## config.mk

```make
export PLATFORM = ihp-sg13g2
export DESIGN_NAME = fetch_stage
export DESIGN_NICKNAME = d
export VERILOG_FILES = /design/src/rtl/fetch_stage.sv
export SDC_FILE = /design/constraint.sdc
export NUM_CORES = 1
export LEC_CHECK = 0
export BUFFER_PORTS_ARGS = -buffer_cell sg13g2_buf_4
export CAP_MARGIN = 30
export CORE_ASPECT_RATIO = 1.2
export CORE_MARGIN = 20
export CORE_UTILIZATION = 45
export DETAILED_ROUTE_END_ITERATION = 8
export PLACE_DENSITY_LB_ADDON = 0.15
export SETUP_SLACK_MARGIN = 0.15
export SYNTH_ARGS = -nofsm -noshare
export SYNTH_HDL_FRONTEND = slang
export SYNTH_SLANG_ARGS = --single-unit
```

## constraint.sdc

```tcl
create_clock -name i_clk -period 1.5 [get_ports i_clk]
set_input_delay 0.075 -clock i_clk [delete_from_list [all_inputs] [get_ports i_clk]]
set_output_delay 0.075 -clock i_clk [all_outputs]
set_load 0.01 [all_outputs]
```

## src/rtl/fetch_stage.sv

```systemverilog
// MIPS instruction-fetch stage: owns the PC, keeps at most one request in flight
// to instruction memory and drives the IF/ID latch into decode.
module fetch_stage #(
  parameter logic [31:0] RESET_PC  = 32'h0000_0000,
  parameter logic [31:0] NOP_INSTR = 32'h0000_0000
) (
  input  logic        i_clk,
  input  logic        i_nrst,
  output logic        o_imem_req,
  output logic [31:0] o_imem_addr,
  input  logic        i_imem_ack,
  input  logic [31:0] i_imem_rdata,
  input  logic        i_con_ifstall,
  input  logic [1:0]  i_con_jump,
  input  logic [31:0] i_addr_jump,
  input  logic [31:0] i_data_jr,
  input  logic        i_con_Ebranch,
  input  logic [31:0] i_addr_Ebranch,
  output logic [31:0] o_addr_pc4,
  output logic [31:0] o_data_instr,
  output logic        o_con_Dvalid,
  output logic        o_con_Dflush
);

  localparam logic [1:0] S_IDLE = 2'd0;
  localparam logic [1:0] S_REQ  = 2'd1;
  localparam logic [1:0] S_KILL = 2'd2;
  localparam logic [1:0] S_HOLD = 2'd3;

  logic [1:0]  state_q, state_d;
  logic [31:0] pc_q, pc_d, addr_q, addr_d, buf_q, buf_d;
  logic [31:0] instr_q, instr_d, pc4_q, pc4_d;
  logic        dvalid_q, dvalid_d;

  logic [31:0] br_tgt, jmp_tgt, pc_inc;
  logic        jump, bubble;

  assign br_tgt  = i_addr_Ebranch & ~32'd3;
  assign jmp_tgt = (i_con_jump == 2'b01) ? (i_addr_jump & ~32'd3) : (i_data_jr & ~32'd3);
  assign jump    = ((i_con_jump == 2'b01) || (i_con_jump == 2'b10)) && !i_con_ifstall && dvalid_q;
  assign pc_inc  = pc_q + 32'd4;

  always_comb begin
    state_d  = state_q;
    pc_d     = pc_q;
    addr_d   = addr_q;
    buf_d    = buf_q;
    instr_d  = instr_q;
    pc4_d    = pc4_q;
    dvalid_d = dvalid_q;
    bubble   = 1'b0;
    case (state_q)
      S_IDLE: begin
        state_d = S_REQ;
        addr_d  = pc_q;
      end
      S_REQ: begin
        if (i_con_Ebranch || (jump && !i_con_ifstall)) begin
          // A redirect without ack leaves the old request in flight; KILL eats its response.
          pc_d   = i_con_Ebranch ? br_tgt : jmp_tgt;
          bubble = 1'b1;
          if (i_imem_ack) addr_d  = pc_d;
          else            state_d = S_KILL;
        end else if (i_con_ifstall) begin
          if (i_imem_ack) begin
            buf_d   = i_imem_rdata;
            state_d = S_HOLD;
          end
        end else if (i_imem_ack) begin
          instr_d  = i_imem_rdata;
          pc4_d    = pc_inc;
          dvalid_d = 1'b1;
          pc_d     = pc_inc;
          addr_d   = pc_inc;
        end else begin
          bubble = 1'b1;
        end
      end
      S_KILL: begin
        bubble = 1'b1;
        if (i_con_Ebranch) pc_d = br_tgt;
        if (i_imem_ack) begin
          state_d = S_REQ;
          addr_d  = pc_d;
        end
      end
      default: begin
        if (i_con_Ebranch || jump) begin
          pc_d    = i_con_Ebranch ? br_tgt : jmp_tgt;
          bubble  = 1'b1;
          state_d = S_REQ;
          addr_d  = pc_d;
        end else if (!i_con_ifstall) begin
          instr_d  = buf_q;
          pc4_d    = pc_inc;
          dvalid_d = 1'b1;
          pc_d     = pc_inc;
          addr_d   = pc_inc;
          state_d  = S_REQ;
        end
      end
    endcase
    if (bubble) begin
      instr_d  = NOP_INSTR;
      pc4_d    = 32'd0;
      dvalid_d = 1'b0;
    end
  end

  always_ff @(posedge i_clk or negedge i_nrst) begin
    if (!i_nrst) begin
      state_q  <= S_IDLE;
      pc_q     <= RESET_PC;
      addr_q   <= RESET_PC;
      buf_q    <= 32'd0;
      instr_q  <= NOP_INSTR;
      pc4_q    <= 32'd0;
      dvalid_q <= 1'b0;
    end else begin
      state_q  <= state_d;
      pc_q     <= pc_d;
      addr_q   <= addr_d;
      buf_q    <= buf_d;
      instr_q  <= instr_d;
      pc4_q    <= pc4_d;
      dvalid_q <= dvalid_d;
    end
  end

  assign o_imem_req   = (state_q == S_REQ) || (state_q == S_KILL);
  assign o_imem_addr  = addr_q;
  assign o_addr_pc4   = pc4_q;
  assign o_data_instr = instr_q;
  assign o_con_Dvalid = dvalid_q;
  assign o_con_Dflush = i_con_Ebranch;

endmodule

```

Word level (Yosys, flattened, before mapping)
Cells that the tools add are included.
- memories kept: 0
- output and inout port bits: 99
- bits in writable memories: 0
- logic and storage cells: 87
- bits in read-only memories: 0
- latch bits: 0
- flip-flop bits (word level): 163
- bits of input ports: 135
- add/subtract/negate cells: 1
- mux-type cells: 44
- div/mod/pow operators: 0
- equality and inequality tests: 18
- $lt $le $gt $ge: 0
- shifts and indexed selects: 0
- reduce and logical (&&, ||, !) cells: 15
- multiply operators: 0
- bitwise operators: 2
- operator list (operator ; number):
    2-to-1 mux 32 bit ; 20
    one-hot mux 32 bit (3 select lines) ; 2
    one-hot mux 32 bit (2 select lines) ; 2
    adder 32 x 3 -> 32 bit, second input constant ; 1
    inequality test 3 bit, second input constant ; 8
    AND reduction 5 bit ; 3
    2-to-1 mux 2 bit ; 7
    2-to-1 mux 1 bit ; 10
    AND reduction 4 bit ; 2
    one-hot mux 2 bit (3 select lines) ; 1
    inequality test 5 x 1 -> 1 bit, second input constant ; 1
    == test 2 x 1 -> 1 bit, second input constant ; 2
    == test 2 bit, second input constant ; 2
    logical OR 1 bit ; 4
    inequality test 2 x 1 -> 1 bit, second input constant ; 2
    inequality test 4 x 1 -> 1 bit, second input constant ; 1
    logical AND 1 bit ; 3
    inequality test 3 x 2 -> 1 bit, second input constant ; 1
    one-hot mux 1 bit (3 select lines) ; 1
    logical NOT 2 bit ; 1
    inequality test 2 bit, second input constant ; 1
    inverter 1 bit ; 2
    one-hot mux 1 bit (2 select lines) ; 1
    OR reduction 2 bit ; 1
    logical NOT 1 bit ; 1

Longest topological paths before layout
Gate-level depths: netlist of run 1.
- word-level depth: 10
- gate-level depth with buffers: 9
- gate-level depth less buffers: 6

Least setup slack after synthesis of run 1
No wires, ideal clock.
- kind: reg-to-reg
- from: register pc_q[3]
- to: register pc_q[29]
- data required time: 1.362 ns
- stages on the path, launching flop included: 10
- path buffers: 3
- library setup time: 0.138 ns
- slack: 0.068 ns
- clock period less this slack: 1.432 ns
- data arrival time: 1.294 ns
- cells stage by stage: dfrbpq_1 -> buf_4 -> nand4_1 -> buf_4 -> or4_1 -> buf_4 -> nor3_1 -> and4_1 -> nor3_1 -> a221oi_1
- longest elaborated chain between the ends: 5
- elaborated cells on any way between the ends: 7
- classes of those cells: add/sub (1); mux (6)
- ends and longest elaborated chain (item ; line ; text):
    from (decl) ; 31 ; logic [31:0] pc_q, pc_d, addr_q, addr_d, buf_q, buf_d;
    from (signal assigned) ; 121 ; pc_q <= pc_d;
    adder 32 x 3 -> 32 bit (*) ; 41 ; assign pc_inc = pc_q + 32'd4;
    2-to-1 mux 32 bit ; 69 ; end else if (i_imem_ack) begin
    2-to-1 mux 32 bit ; 64 ; end else if (i_con_ifstall) begin
    2-to-1 mux 32 bit ; 58 ; if (i_con_Ebranch || (jump && !i_con_ifstall)) begin
    one-hot mux 32 bit (3 select lines) (*) ; 52 ; case (state_q)
Every way passes the cells marked *; elsewhere a longest branch is shown, timed or not. The select of a mux whose other input is x is not followed.
A chain may end at the register's enable or synchronous reset.

Worst setup path after layout of run 1
- from: register pc_q[2]
- to: register pc4_q[30] (netlist: o_addr_pc4[30])
- longest elaborated chain between the ends: 6
- elaborated cells on any way between the ends: 8
- classes of those cells: add/sub (1); mux (7)
- ends and longest elaborated chain (item ; line ; text):
    adder 32 x 3 -> 32 bit (*) ; 41 ;
    2-to-1 mux 32 bit ; 69 ;
    2-to-1 mux 32 bit ; 64 ;
    2-to-1 mux 32 bit ; 58 ;
    one-hot mux 32 bit (2 select lines) (*) ; 52 ;
    2-to-1 mux 32 bit (*) ; 103 ; if (bubble) begin
    to (signal assigned) ; 125 ; pc4_q <= pc4_d;
    to (decl) ; 32 ; logic [31:0] instr_q, instr_d, pc4_q, pc4_d;
Marked as above.

==> results.json, run 1 <==
{
  "run_status": "complete, but fails checks",
  "violations_in_the_final_reports": "max-fanout violations",
  "wl_per_cell_um": 31.19,
  "mostFrequentLayoutCells": "241 x buf_4, 174 x buf_1, 156 x dfrbpq_1",
  "place_congestion": 0.5492,
  "max_freq_mhz": 684.4,
  "r2r_cells": 10,
  "finClkSkew_ps": 9.164,
  "synth.lib_cells_used.distinct": 32,
  "crit_buf_inv": 5,
  "count_of_fill_cells_added_during_filler_insertion": 1718,
  "first_global_vias": 9520,
  "timing_max_transition_violations_final": 0,
  "highest-signal-layer": "Metal5",
  "design.core.area_um2": 36420,
  "remaining_drc_errors": 0,
  "fp.dieW_um": 215.7,
  "timing.critical_path.fanout_max": 6,
  "crit_path_slowest_cell": "or4_1",
  "startpoint_type": "register",
  "cts_tree": "done",
  "drv_fanout": 1,
  "die_h_um": 250.8,
  "insertedDiodeCount": 0,
  "layout_commonest_cell": "buf_4",
  "worstMarginPinSlew_ps": 315.4,
  "path_clk_slew_ps": 30,
  "htree_num_levels": 5,
  "place_ws_ps": 10.68,
  "endpoint_kind": "register",
  "timing.reg2reg.setup_slack_ps": 40,
  "crit-reg2reg-launch": "pc_q[2]",
  "crit_family": "simple AND/OR/NAND/NOR gates",
  "detailedRoute.firstPassIterationCount": 5,
  "metal3WireLength_um": 21020,
  "wl_metal2_um": 23580,
  "cp_data_required_time_ps": 1750,
  "post-route-util_pct": 66.43,
  "postSynthAreaPerCell_um2": 16.46,
  "via_to_cell_ratio": 6.196,
  "design.final.nets": 1646,
  "leak_uw": 0.9852,
  "max-cap-violations": 0,
  "period_minus_slack_ps": 1461,
  "clock_tree.buffer_depth": 3,
  "final_antenna_net_count": 0,
  "ir_worst_vdd_mv": 11.59,
  "synthesis.yosys.warnings": 1,
  "initial_utilization_pct": 45.74,
  "dpl_wire_length_um": 36780,
  "netlist.area_leader.share_pct": 47.93,
  "clock_tree.root_cell": "buf_8",
  "crit_path_cell_trace": "nand4_1 > buf_4 > or4_1 > buf_8 > nor4_2 > xor2_1 > buf_1 > buf_1 > a22oi_1 > inv_1",
  "route.metal4.wl_um": 2519,
  "crit_arrival_ps": 1720,
  "number_of_antenna_violations_at_the_first_check_in_global_routing": 0,
  "detail_route.wirelength_um": 47160,
  "tapcell.inserted": 0,
  "ys_top_cells_by_area": "dfrbpq_1 48%, mux2_1 12%, o21ai_1 4.6%",
  "clk-insertion-delay-late_ps": 370,
  "grt_overflow_total": 0,
  "hold-path-cell-count": 5,
  "final.hold.worst_slack_ps": 29.48,
  "footprint_of_the_multi_input_gates_um2": 7700,
  "holdPathEnd": "pc_q[16]",
  "placementRows": 55,
  "setup.worst_path.class": "register to register",
  "cpPeakStageDelay_ps": 230,
  "post_synth_inst_count": 1012,
  "final_critical_path_setup_slack_ps": 38.84,
  "postSynthRegisterBits": 163,
  "synth_area_leader_cell": "dfrbpq_1",
  "pwr_density_cell_nw_per_um2": 681.7,
  "buffer_ports.inserted": 227,
  "cts_buffers": 49,
  "io_pins": 234,
  "rsz0062_at_grt": "yes",
  "drtIter0Drc": 600,
  "setup_viol_count_final": 0,
  "seq_area_frac_synth_pct": 47.93,
  "combined_area_of_all_synthesized_cells_um2": 16660,
  "r2r-end": "o_addr_pc4[30]",
  "final_layout_size_suffix_gt1_share_pct": 26.92,
  "fp.dieArea_um2": 54080,
  "report.final.hold_viol_count": 0,
  "postSynthNetCount": 1147,
  "area.sequential_um2": 7998,
  "critical_path.most_common_cell": "buf_1",
  "headroom_to_the_max_slew_limit_pct": 87.42,
  "cts.sink_count": 163,
  "syn_to_final_growth_pct": 45.21,
  "maximum_number_of_pins_on_one_net_before_global_route_repair": 17,
  "worstHoldPathType": "primary input to register",
  "grt_first_pass_wirelength_um": 69420,
  "hp-start": "i_addr_jump[16]",
  "min_period_over_period_pct": 97.41,
  "detailed_route_via_count": 9368,
  "grt_util_all_layers_pct": 11.46
}
## worst reg2reg max path, stage by stage, from the launching register on
cell and delay [ps]:
dfrbpq_2 190, nand4_1 130, buf_4 130, or4_1 230, buf_8 100, nor4_2 120
xor2_1 190, buf_1 100, buf_1 70, a22oi_1 50, inv_1 40
## state kept, by name, indices dropped and copies added (netlist names)
| signal | cells |
|---|---|
| o_con_Dvalid | 1 |
| pc_q | 32 |
| buf_q | 32 |
| state_q | 2 |
| o_imem_addr | 32 |
| o_data_instr | 32 |
| o_addr_pc4 | 32 |
## synth_stat cells, drive strengths merged
| cell | n |
|---|---|
| o21ai | 85 |
| a221oi | 24 |
| or3 | 1 |
| nand2 | 71 |
| nand4 | 19 |
| nor2 | 65 |
| buf | 92 |
| xnor2 | 16 |
| xor2 | 8 |
| and3 | 3 |
| nand2b | 18 |
| nor2b | 9 |
| mux2 | 107 |
| nand3 | 18 |
| or4 | 3 |
| and2 | 18 |
| a22oi | 66 |
| nor3 | 28 |
| dfrbpq | 163 |
| and4 | 4 |
| a21o | 8 |
| a21oi | 65 |
| or2 | 16 |
| nand3b | 2 |
| nor4 | 22 |
| inv | 81 |
## power breakdown
group / switching [uW] / total [uW] / internal (uW)
sequential: 436 / 7700 / 7260
combinational: 2040 / 4130 / 2090
clock: 1490 / 4660 / 3170
## layer usage
metal / up-vias / GRT usage (%)
Metal1: 4695 / -
Metal2: 4345 / 27.92
Metal3: 326 / 18.21
Metal4: 2 / 0.7098
Metal5: - / 0.02622
## layout make-up
type	count	area share [%]
clock inverters	3	0.06749
repair buffers	540	27.00
flip-flops and latches	163	33.06
inverters	81	1.830
multi-input cells	676	31.83
clock buffers	49	6.217
## how the worst max path moves through the flow
stage	start	endpoint	slack [ps]	cells past startpoint
floorplan	pc_q[2]	pc_q[29]	140	9
finish	pc_q[2]	o_addr_pc4[30]	40	10
detailed placement	i_con_jump[1]	o_addr_pc4[6]	10	10
CTS	pc_q[5]	o_imem_addr[30]	60	8
global placement	i_con_jump[1]	o_addr_pc4[5]	40	10
global route	pc_q[2]	o_imem_addr[30]	-50	8
## kinds of logic (layout without fill, tap and decap cells)
group | Yosys count | count (layout) | synth area share [%]
XOR/XNOR | 24 | 24 | 2.091
flip-flops | 163 | 163 | 47.93
buffers and inverters | 173 | 673 | 7.384
multiplexers | 107 | 107 | 11.65
AO/OA/AOI/OAI | 248 | 248 | 15.17
AND/OR/NAND/NOR | 297 | 297 | 15.77
## stage by stage
step	total power (uW)	cells	TNS (ps)	cell area (um^2)
floorplan	9711	1012	0	16730
global placement	11420	1351	0	20890
detailed placement	11480	1351	0	20890
CTS	16330	1488	0	23730
global route	17150	1512	-242.5	24200
finish	16490	1512	0	24200
## repair_timing
action | 4_1_cts | 5_1_grt
gates resized for setup | 22 | 62
pin swaps | 58 | 58
endpoints found under the setup margin | 84 | 107
hold endpoints to repair | 108 | 1
cloned | 0 | 0
setup buffers | 22 | 23
hold buffers | 63 | 1
(Power assumes the default switching activity.)
==> run 2: changes to the inputs <==
--- a/config.mk
+++ b/config.mk
@@ -11,7 +11,7 @@
 export CORE_MARGIN = 20
 export CORE_UTILIZATION = 45
 export DETAILED_ROUTE_END_ITERATION = 8
-export PLACE_DENSITY_LB_ADDON = 0.15
+export PLACE_DENSITY = 0.81
 export SETUP_SLACK_MARGIN = 0.15
 export SYNTH_ARGS = -nofsm -noshare
 export SYNTH_HDL_FRONTEND = slang
==> run 2 against run 1 <==
Compared with the run above:
- the run ends with max-fanout violations, negative setup slack unresolved
- sequential share of layout area down 0.052 points
- via count up 6.3%
- global-route usage up 0.53 points
- sequential power about the same
- count of clock-buffer cells in the layout unchanged
- total power up 1.2%
- clock power up 1%
- largest power group unchanged
==> results.json, run 2 (synthesis results as in run 1) <==
{
  "fp.dieW_um": 215.7,
  "layout_commonest_cell": "buf_4",
  "design.final.nets": 1647,
  "drtIter0Drc": 910,
  "cts_tree": "done",
  "violations_in_the_final_reports": "max-fanout violations, negative setup slack",
  "timing_max_transition_violations_final": 0,
  "finClkSkew_ps": 13.13,
  "crit_path_cell_trace": "nand4_1 > buf_4 > buf_1 > buf_2 > buf_8 > nor4_2 > nand3_1 > xnor2_1 > a221oi_1 > a221oi_1",
  "number_of_antenna_violations_at_the_first_check_in_global_routing": 0,
  "leak_uw": 1.009,
  "timing.critical_path.fanout_max": 5,
  "crit_path_slowest_cell": "dfrbpq_2",
  "final_antenna_net_count": 0,
  "setup.worst_path.class": "register to register",
  "report.final.hold_viol_count": 0,
  "cts.sink_count": 163,
  "clk-insertion-delay-late_ps": 380,
  "endpoint_kind": "register",
  "drv_fanout": 1,
  "initial_utilization_pct": 45.74,
  "sum_of_negative_setup_slack_ps": -355.3,
  "first_global_vias": 9630,
  "headroom_to_the_max_slew_limit_pct": 84.32,
  "clock_tree.root_cell": "buf_8",
  "die_h_um": 250.8,
  "placementRows": 55,
  "setup_viol_count_final": 10,
  "min_period_over_period_pct": 106.7,
  "wl_per_cell_um": 33.64,
  "crit_arrival_ps": 1850,
  "place_congestion": 0.5495,
  "insertedDiodeCount": 0,
  "net_load_switching_power_uw": 4143,
  "worstMarginPinSlew_ps": 393.1,
  "grt_first_pass_wirelength_um": 72600,
  "path_clk_slew_ps": 30,
  "io_pins": 234,
  "grt_util_all_layers_pct": 11.99,
  "worstHoldPathType": "primary input to register",
  "ir_worst_vdd_mv": 20.16,
  "syn_to_final_growth_pct": 45.44,
  "htree_num_levels": 5,
  "detailed_route_via_count": 9954,
  "final_layout_size_suffix_gt1_share_pct": 27.76,
  "post-route-util_pct": 66.53,
  "pwr-share-comb_pct": 25.5,
  "p_seq_share_pct": 46.2,
  "cts_buffers": 49,
  "via_to_cell_ratio": 6.579,
  "internal_pwr_total_uw": 12540,
  "count_of_fill_cells_added_during_filler_insertion": 1578,
  "period_minus_slack_ps": 1601,
  "pwr_density_cell_nw_per_um2": 688.5,
  "switching_share_pct": 24.83,
  "dpl_wire_length_um": 37110,
  "design.core.area_um2": 36420,
  "max_freq_mhz": 624.6,
  "clockPowerShare_pct": 28.2,
  "max-cap-violations": 0,
  "place_ws_ps": -41.90,
  "buffer_ports.inserted": 227,
  "tapcell.inserted": 0,
  "fp.dieArea_um2": 54080,
  "rsz0062_at_grt": "yes",
  "run_status": "complete, but fails checks",
  "post_dp_cell_area_um2": 20790,
  "cp_data_required_time_ps": 1750,
  "grt_overflow_total": 0,
  "remaining_drc_errors": 0,
  "startpoint_type": "register",
  "final_critical_path_setup_slack_ps": -100.9,
  "cpPeakStageDelay_ps": 190,
  "detailedRoute.firstPassIterationCount": 5,
  "detail_route.wirelength_um": 50890,
  "maximum_number_of_pins_on_one_net_before_global_route_repair": 17,
  "clock_tree.buffer_depth": 3,
  "post-route-cell-area_um2": 24230,
  "mostFrequentLayoutCells": "238 x buf_4, 169 x buf_1, 156 x dfrbpq_1",
  "critical_path.most_common_cell": "a221oi_1"
}
## run 2: cell count changes in the layout (fill, tap and decap cells not counted), moves of 3 or more
| cell | delta |
|---|---|
| buf_2 | +10 |
| buf_1 | -5 |
| a21oi_1 | -4 |
| a21oi_2 | +4 |
| buf_4 | -3 |
## run 2: worst paths after layout
kind	from	end	slack (ps)	depth (start not counted)
setup / recovery	pc_q[2]	pc_q[17]	-100	10
hold / removal	i_addr_Ebranch[14]	o_imem_addr[14]	10	5
setup reg to reg	pc_q[2]	pc_q[17]	-100	10
hold reg to reg	o_imem_addr[17]	o_imem_addr[17]	280	2
min in group asynchronous	i_nrst	o_addr_pc4[9]	310	2
max in group asynchronous	i_nrst	pc_q[0]	640	4
## run 2: worst max-delay path: cells and delay by family, from the launching register on
kind                   cells  cell delay, ps
AO/OA/AOI/OAI              2             280
buffers and inverters      4             380
flip-flops                 1             190
AND/OR/NAND/NOR            3             480
XOR/XNOR                   1             150
## run 2: final cells by class
type                    instances  area [um^2]  share of cell area (%)
flip-flops and latches        163         7998                   33.00
multi-input cells             676         7746                   31.96
repair buffers                541         6528                   26.94
clock buffers                  49         1504                   6.207
inverters                      81        440.9                   1.819
clock inverters                 3        16.33                 0.06739
## run 2: metal layers
layer   wire (um)  share of wire (%)  GRT usage (%)  vias to the layer above
Metal1          -                  -              -                     4681
Metal2      24690                 49          29.82                     4616
Metal3      21820                 43          18.46                      642
Metal4       4332                8.5         0.9219                       15
Metal5         59               0.12              0                        -
## run 2: metrics by stage
step           instances  total power (uW)  hold slack [ps]
6_report            1513             16680            13.56
5_1_grt             1513             17280            14.99
4_1_cts             1476             16340            2.741
3_5_place_dp        1337             11470            267.3
3_3_place_gp        1337             11350            264.6
2_1_floorplan       1012              9711            172.0
## run 2: power groups by stage
stage	clock network (uW)	logic [uW]	registers, uW
CTS	4690	3960	7690
floorplan	0	2010	7700
global placement	0	3670	7680
finish	4710	4260	7710
global route	4920	4580	7790
detailed placement	0	3750	7720
## run 2: repair_timing
action / CTS / global route
hold endpoints to repair: 111 / 0
gates resized for setup: 29 / 66
hold buffers: 63 / 0
setup endpoints to repair: 103 / 119
setup buffers: 24 / 37
pin swaps: 42 / 78
==> run 3: changes to the inputs <==
--- a/config.mk
+++ b/config.mk
@@ -7,11 +7,13 @@
 export LEC_CHECK = 0
 export BUFFER_PORTS_ARGS = -buffer_cell sg13g2_buf_4
 export CAP_MARGIN = 30
+export CELL_PAD_IN_SITES_DETAIL_PLACEMENT = 0
+export CELL_PAD_IN_SITES_GLOBAL_PLACEMENT = 1
 export CORE_ASPECT_RATIO = 1.2
 export CORE_MARGIN = 20
-export CORE_UTILIZATION = 45
+export CORE_UTILIZATION = 39
 export DETAILED_ROUTE_END_ITERATION = 8
-export PLACE_DENSITY = 0.81
+export PLACE_DENSITY = 0.87
 export SETUP_SLACK_MARGIN = 0.15
 export SYNTH_ARGS = -nofsm -noshare
 export SYNTH_HDL_FRONTEND = slang
==> run 3 against run 2 <==
Compared with the run above:
- the flow still finishes with violations (max-fanout violations, negative setup slack)
- sequential power barely moved
- clock skew is 1.4 ps higher
- total power grew 0.90%
- core utilization decreased by 8.0 points
- worst setup slack got worse by 53 ps
- critical path type unchanged
==> results.json, run 3 (synthesis results as in run 1) <==
{
  "wl_per_cell_um": 33.39,
  "hold-path-cell-count": 5,
  "design.final.nets": 1668,
  "violations_in_the_final_reports": "max-fanout violations, negative setup slack",
  "initial_utilization_pct": 39.71,
  "startpoint_type": "register",
  "endpoint_kind": "register",
  "max_freq_mhz": 604.6,
  "crit_family": "simple AND/OR/NAND/NOR gates",
  "first_global_vias": 9741,
  "worstHoldPathType": "primary input to register",
  "cts_tree": "done",
  "post-route-util_pct": 58.53,
  "dpl_wire_length_um": 37960,
  "design.core.area_um2": 41960,
  "crit_buf_inv": 3,
  "run_status": "complete, but fails checks",
  "detailedRoute.firstPassIterationCount": 4,
  "cp_data_required_time_ps": 1750,
  "grt_overflow_total": 0,
  "crit_path_cell_trace": "nand4_1 > buf_2 > buf_1 > or4_2 > buf_1 > o21ai_1 > a21oi_2 > nor4_2 > o21ai_1",
  "place_congestion": 0.5438,
  "insertedDiodeCount": 0,
  "report.final.hold_viol_count": 0,
  "fp.dieArea_um2": 60930,
  "finClkSkew_ps": 14.52,
  "cpPeakStageDelay_ps": 310,
  "setup_viol_count_final": 55,
  "min_period_over_period_pct": 110.3,
  "max-cap-violations": 0,
  "grt_util_all_layers_pct": 10.82,
  "clock_tree.buffer_depth": 3,
  "io_pins": 234,
  "fp.dieW_um": 228.7,
  "grt_first_pass_wirelength_um": 74950,
  "mostFrequentLayoutCells": "241 x buf_4, 191 x buf_1, 158 x dfrbpq_1",
  "syn_to_final_growth_pct": 47.40,
  "die_h_um": 266.4,
  "number_of_antenna_violations_at_the_first_check_in_global_routing": 0,
  "ir_worst_vdd_mv": 16.32,
  "detailed_route_via_count": 9743,
  "sum_of_negative_setup_slack_ps": -3791,
  "crit_arrival_ps": 1900,
  "clk-insertion-delay-late_ps": 380,
  "rsz0062_at_grt": "yes",
  "count_of_fill_cells_added_during_filler_insertion": 2101,
  "remaining_drc_errors": 0,
  "htree_num_levels": 5,
  "via_to_cell_ratio": 6.351,
  "detail_route.wirelength_um": 51220,
  "crit_path_slowest_cell": "or4_2",
  "maximum_number_of_pins_on_one_net_before_global_route_repair": 17,
  "cts.sink_count": 163,
  "total_power_uw": 16830,
  "worstSetupPathDepth": 9,
  "layout_commonest_cell": "buf_4",
  "buffer_ports.inserted": 227,
  "leak_uw": 1.321,
  "final_layout_size_suffix_gt1_share_pct": 27.38,
  "final_antenna_net_count": 0,
  "clock_tree.root_cell": "buf_8",
  "final_critical_path_setup_slack_ps": -153.9,
  "drtIter0Drc": 719,
  "timing.critical_path.fanout_max": 6,
  "pwr_density_cell_nw_per_um2": 685.4,
  "worstMarginPinSlew_ps": 319.3,
  "period_minus_slack_ps": 1654,
  "setup.worst_path.class": "register to register",
  "placementRows": 59,
  "r2r_cells": 9,
  "path_clk_slew_ps": 30,
  "drv_fanout": 1,
  "cts_buffers": 49,
  "tapcell.inserted": 0,
  "timing_max_transition_violations_final": 0,
  "headroom_to_the_max_slew_limit_pct": 87.27
}
## run 3: layout make-up
cell class | instances | area (um^2) | share of cell area (%)
flip-flops and latches | 163 | 7994 | 32.55
multi-input cells | 676 | 7764 | 31.61
repair buffers | 562 | 6840 | 27.85
clock buffers | 49 | 1504 | 6.124
inverters | 81 | 440.9 | 1.795
clock inverters | 3 | 16.33 | 0.06649
## run 3: final timing paths
check | endpoint | from | slack (ps)
min in group asynchronous | o_addr_pc4[31] | i_nrst | 330
min | pc_q[16] | i_data_jr[16] | 40
max reg2reg | o_imem_addr[20] | pc_q[4] | -150
max in group asynchronous | o_imem_addr[22] | i_nrst | 600
min reg2reg | o_addr_pc4[14] | o_addr_pc4[14] | 290
max | o_imem_addr[20] | pc_q[4] | -150
## run 3: repair_timing
| item | CTS | global route |
|---|---|---|
| hold buffers | 63 | 0 |
| hold endpoints to repair | 106 | 0 |
| resized for setup | 27 | 87 |
| setup endpoints to repair | 72 | 116 |
| pin swaps | 72 | 57 |
| setup buffers | 29 | 34 |
## run 3: through the flow
stage | area (um^2) | instances | setup slack, ps | hold WS, ps
finish | 24560 | 1534 | -153.9 | 36.22
detailed placement | 20880 | 1356 | -67.74 | 267.0
CTS | 23800 | 1500 | 4.065 | 27.02
floorplan | 16730 | 1012 | 136.9 | 172.0
global placement | 20880 | 1356 | -91.63 | 259.3
global route | 24560 | 1534 | -239.7 | 58.82
## run 3: worst min-delay path: cells and delay by family
family / cells / cell delay (ps)
buffers and inverters: 1 / 60
AO/OA/AOI/OAI: 3 / 190
AND/OR/NAND/NOR: 1 / 40
## run 3: power by group
part           internal (uW)  switching [uW]
logic                   2270            2150
registers               7260             454
clock network           3170            1530
total                  12700            4140
## run 3: layer usage
metal | up-vias | track usage (%) | wire, um | share of wire, %
Metal5 | - | 0 | 7 | 0.014
Metal4 | 2 | 0.6261 | 3354 | 6.5
Metal3 | 440 | 16.52 | 22020 | 43
Metal2 | 4570 | 27.21 | 25840 | 50
Metal1 | 4731 | - | - | -
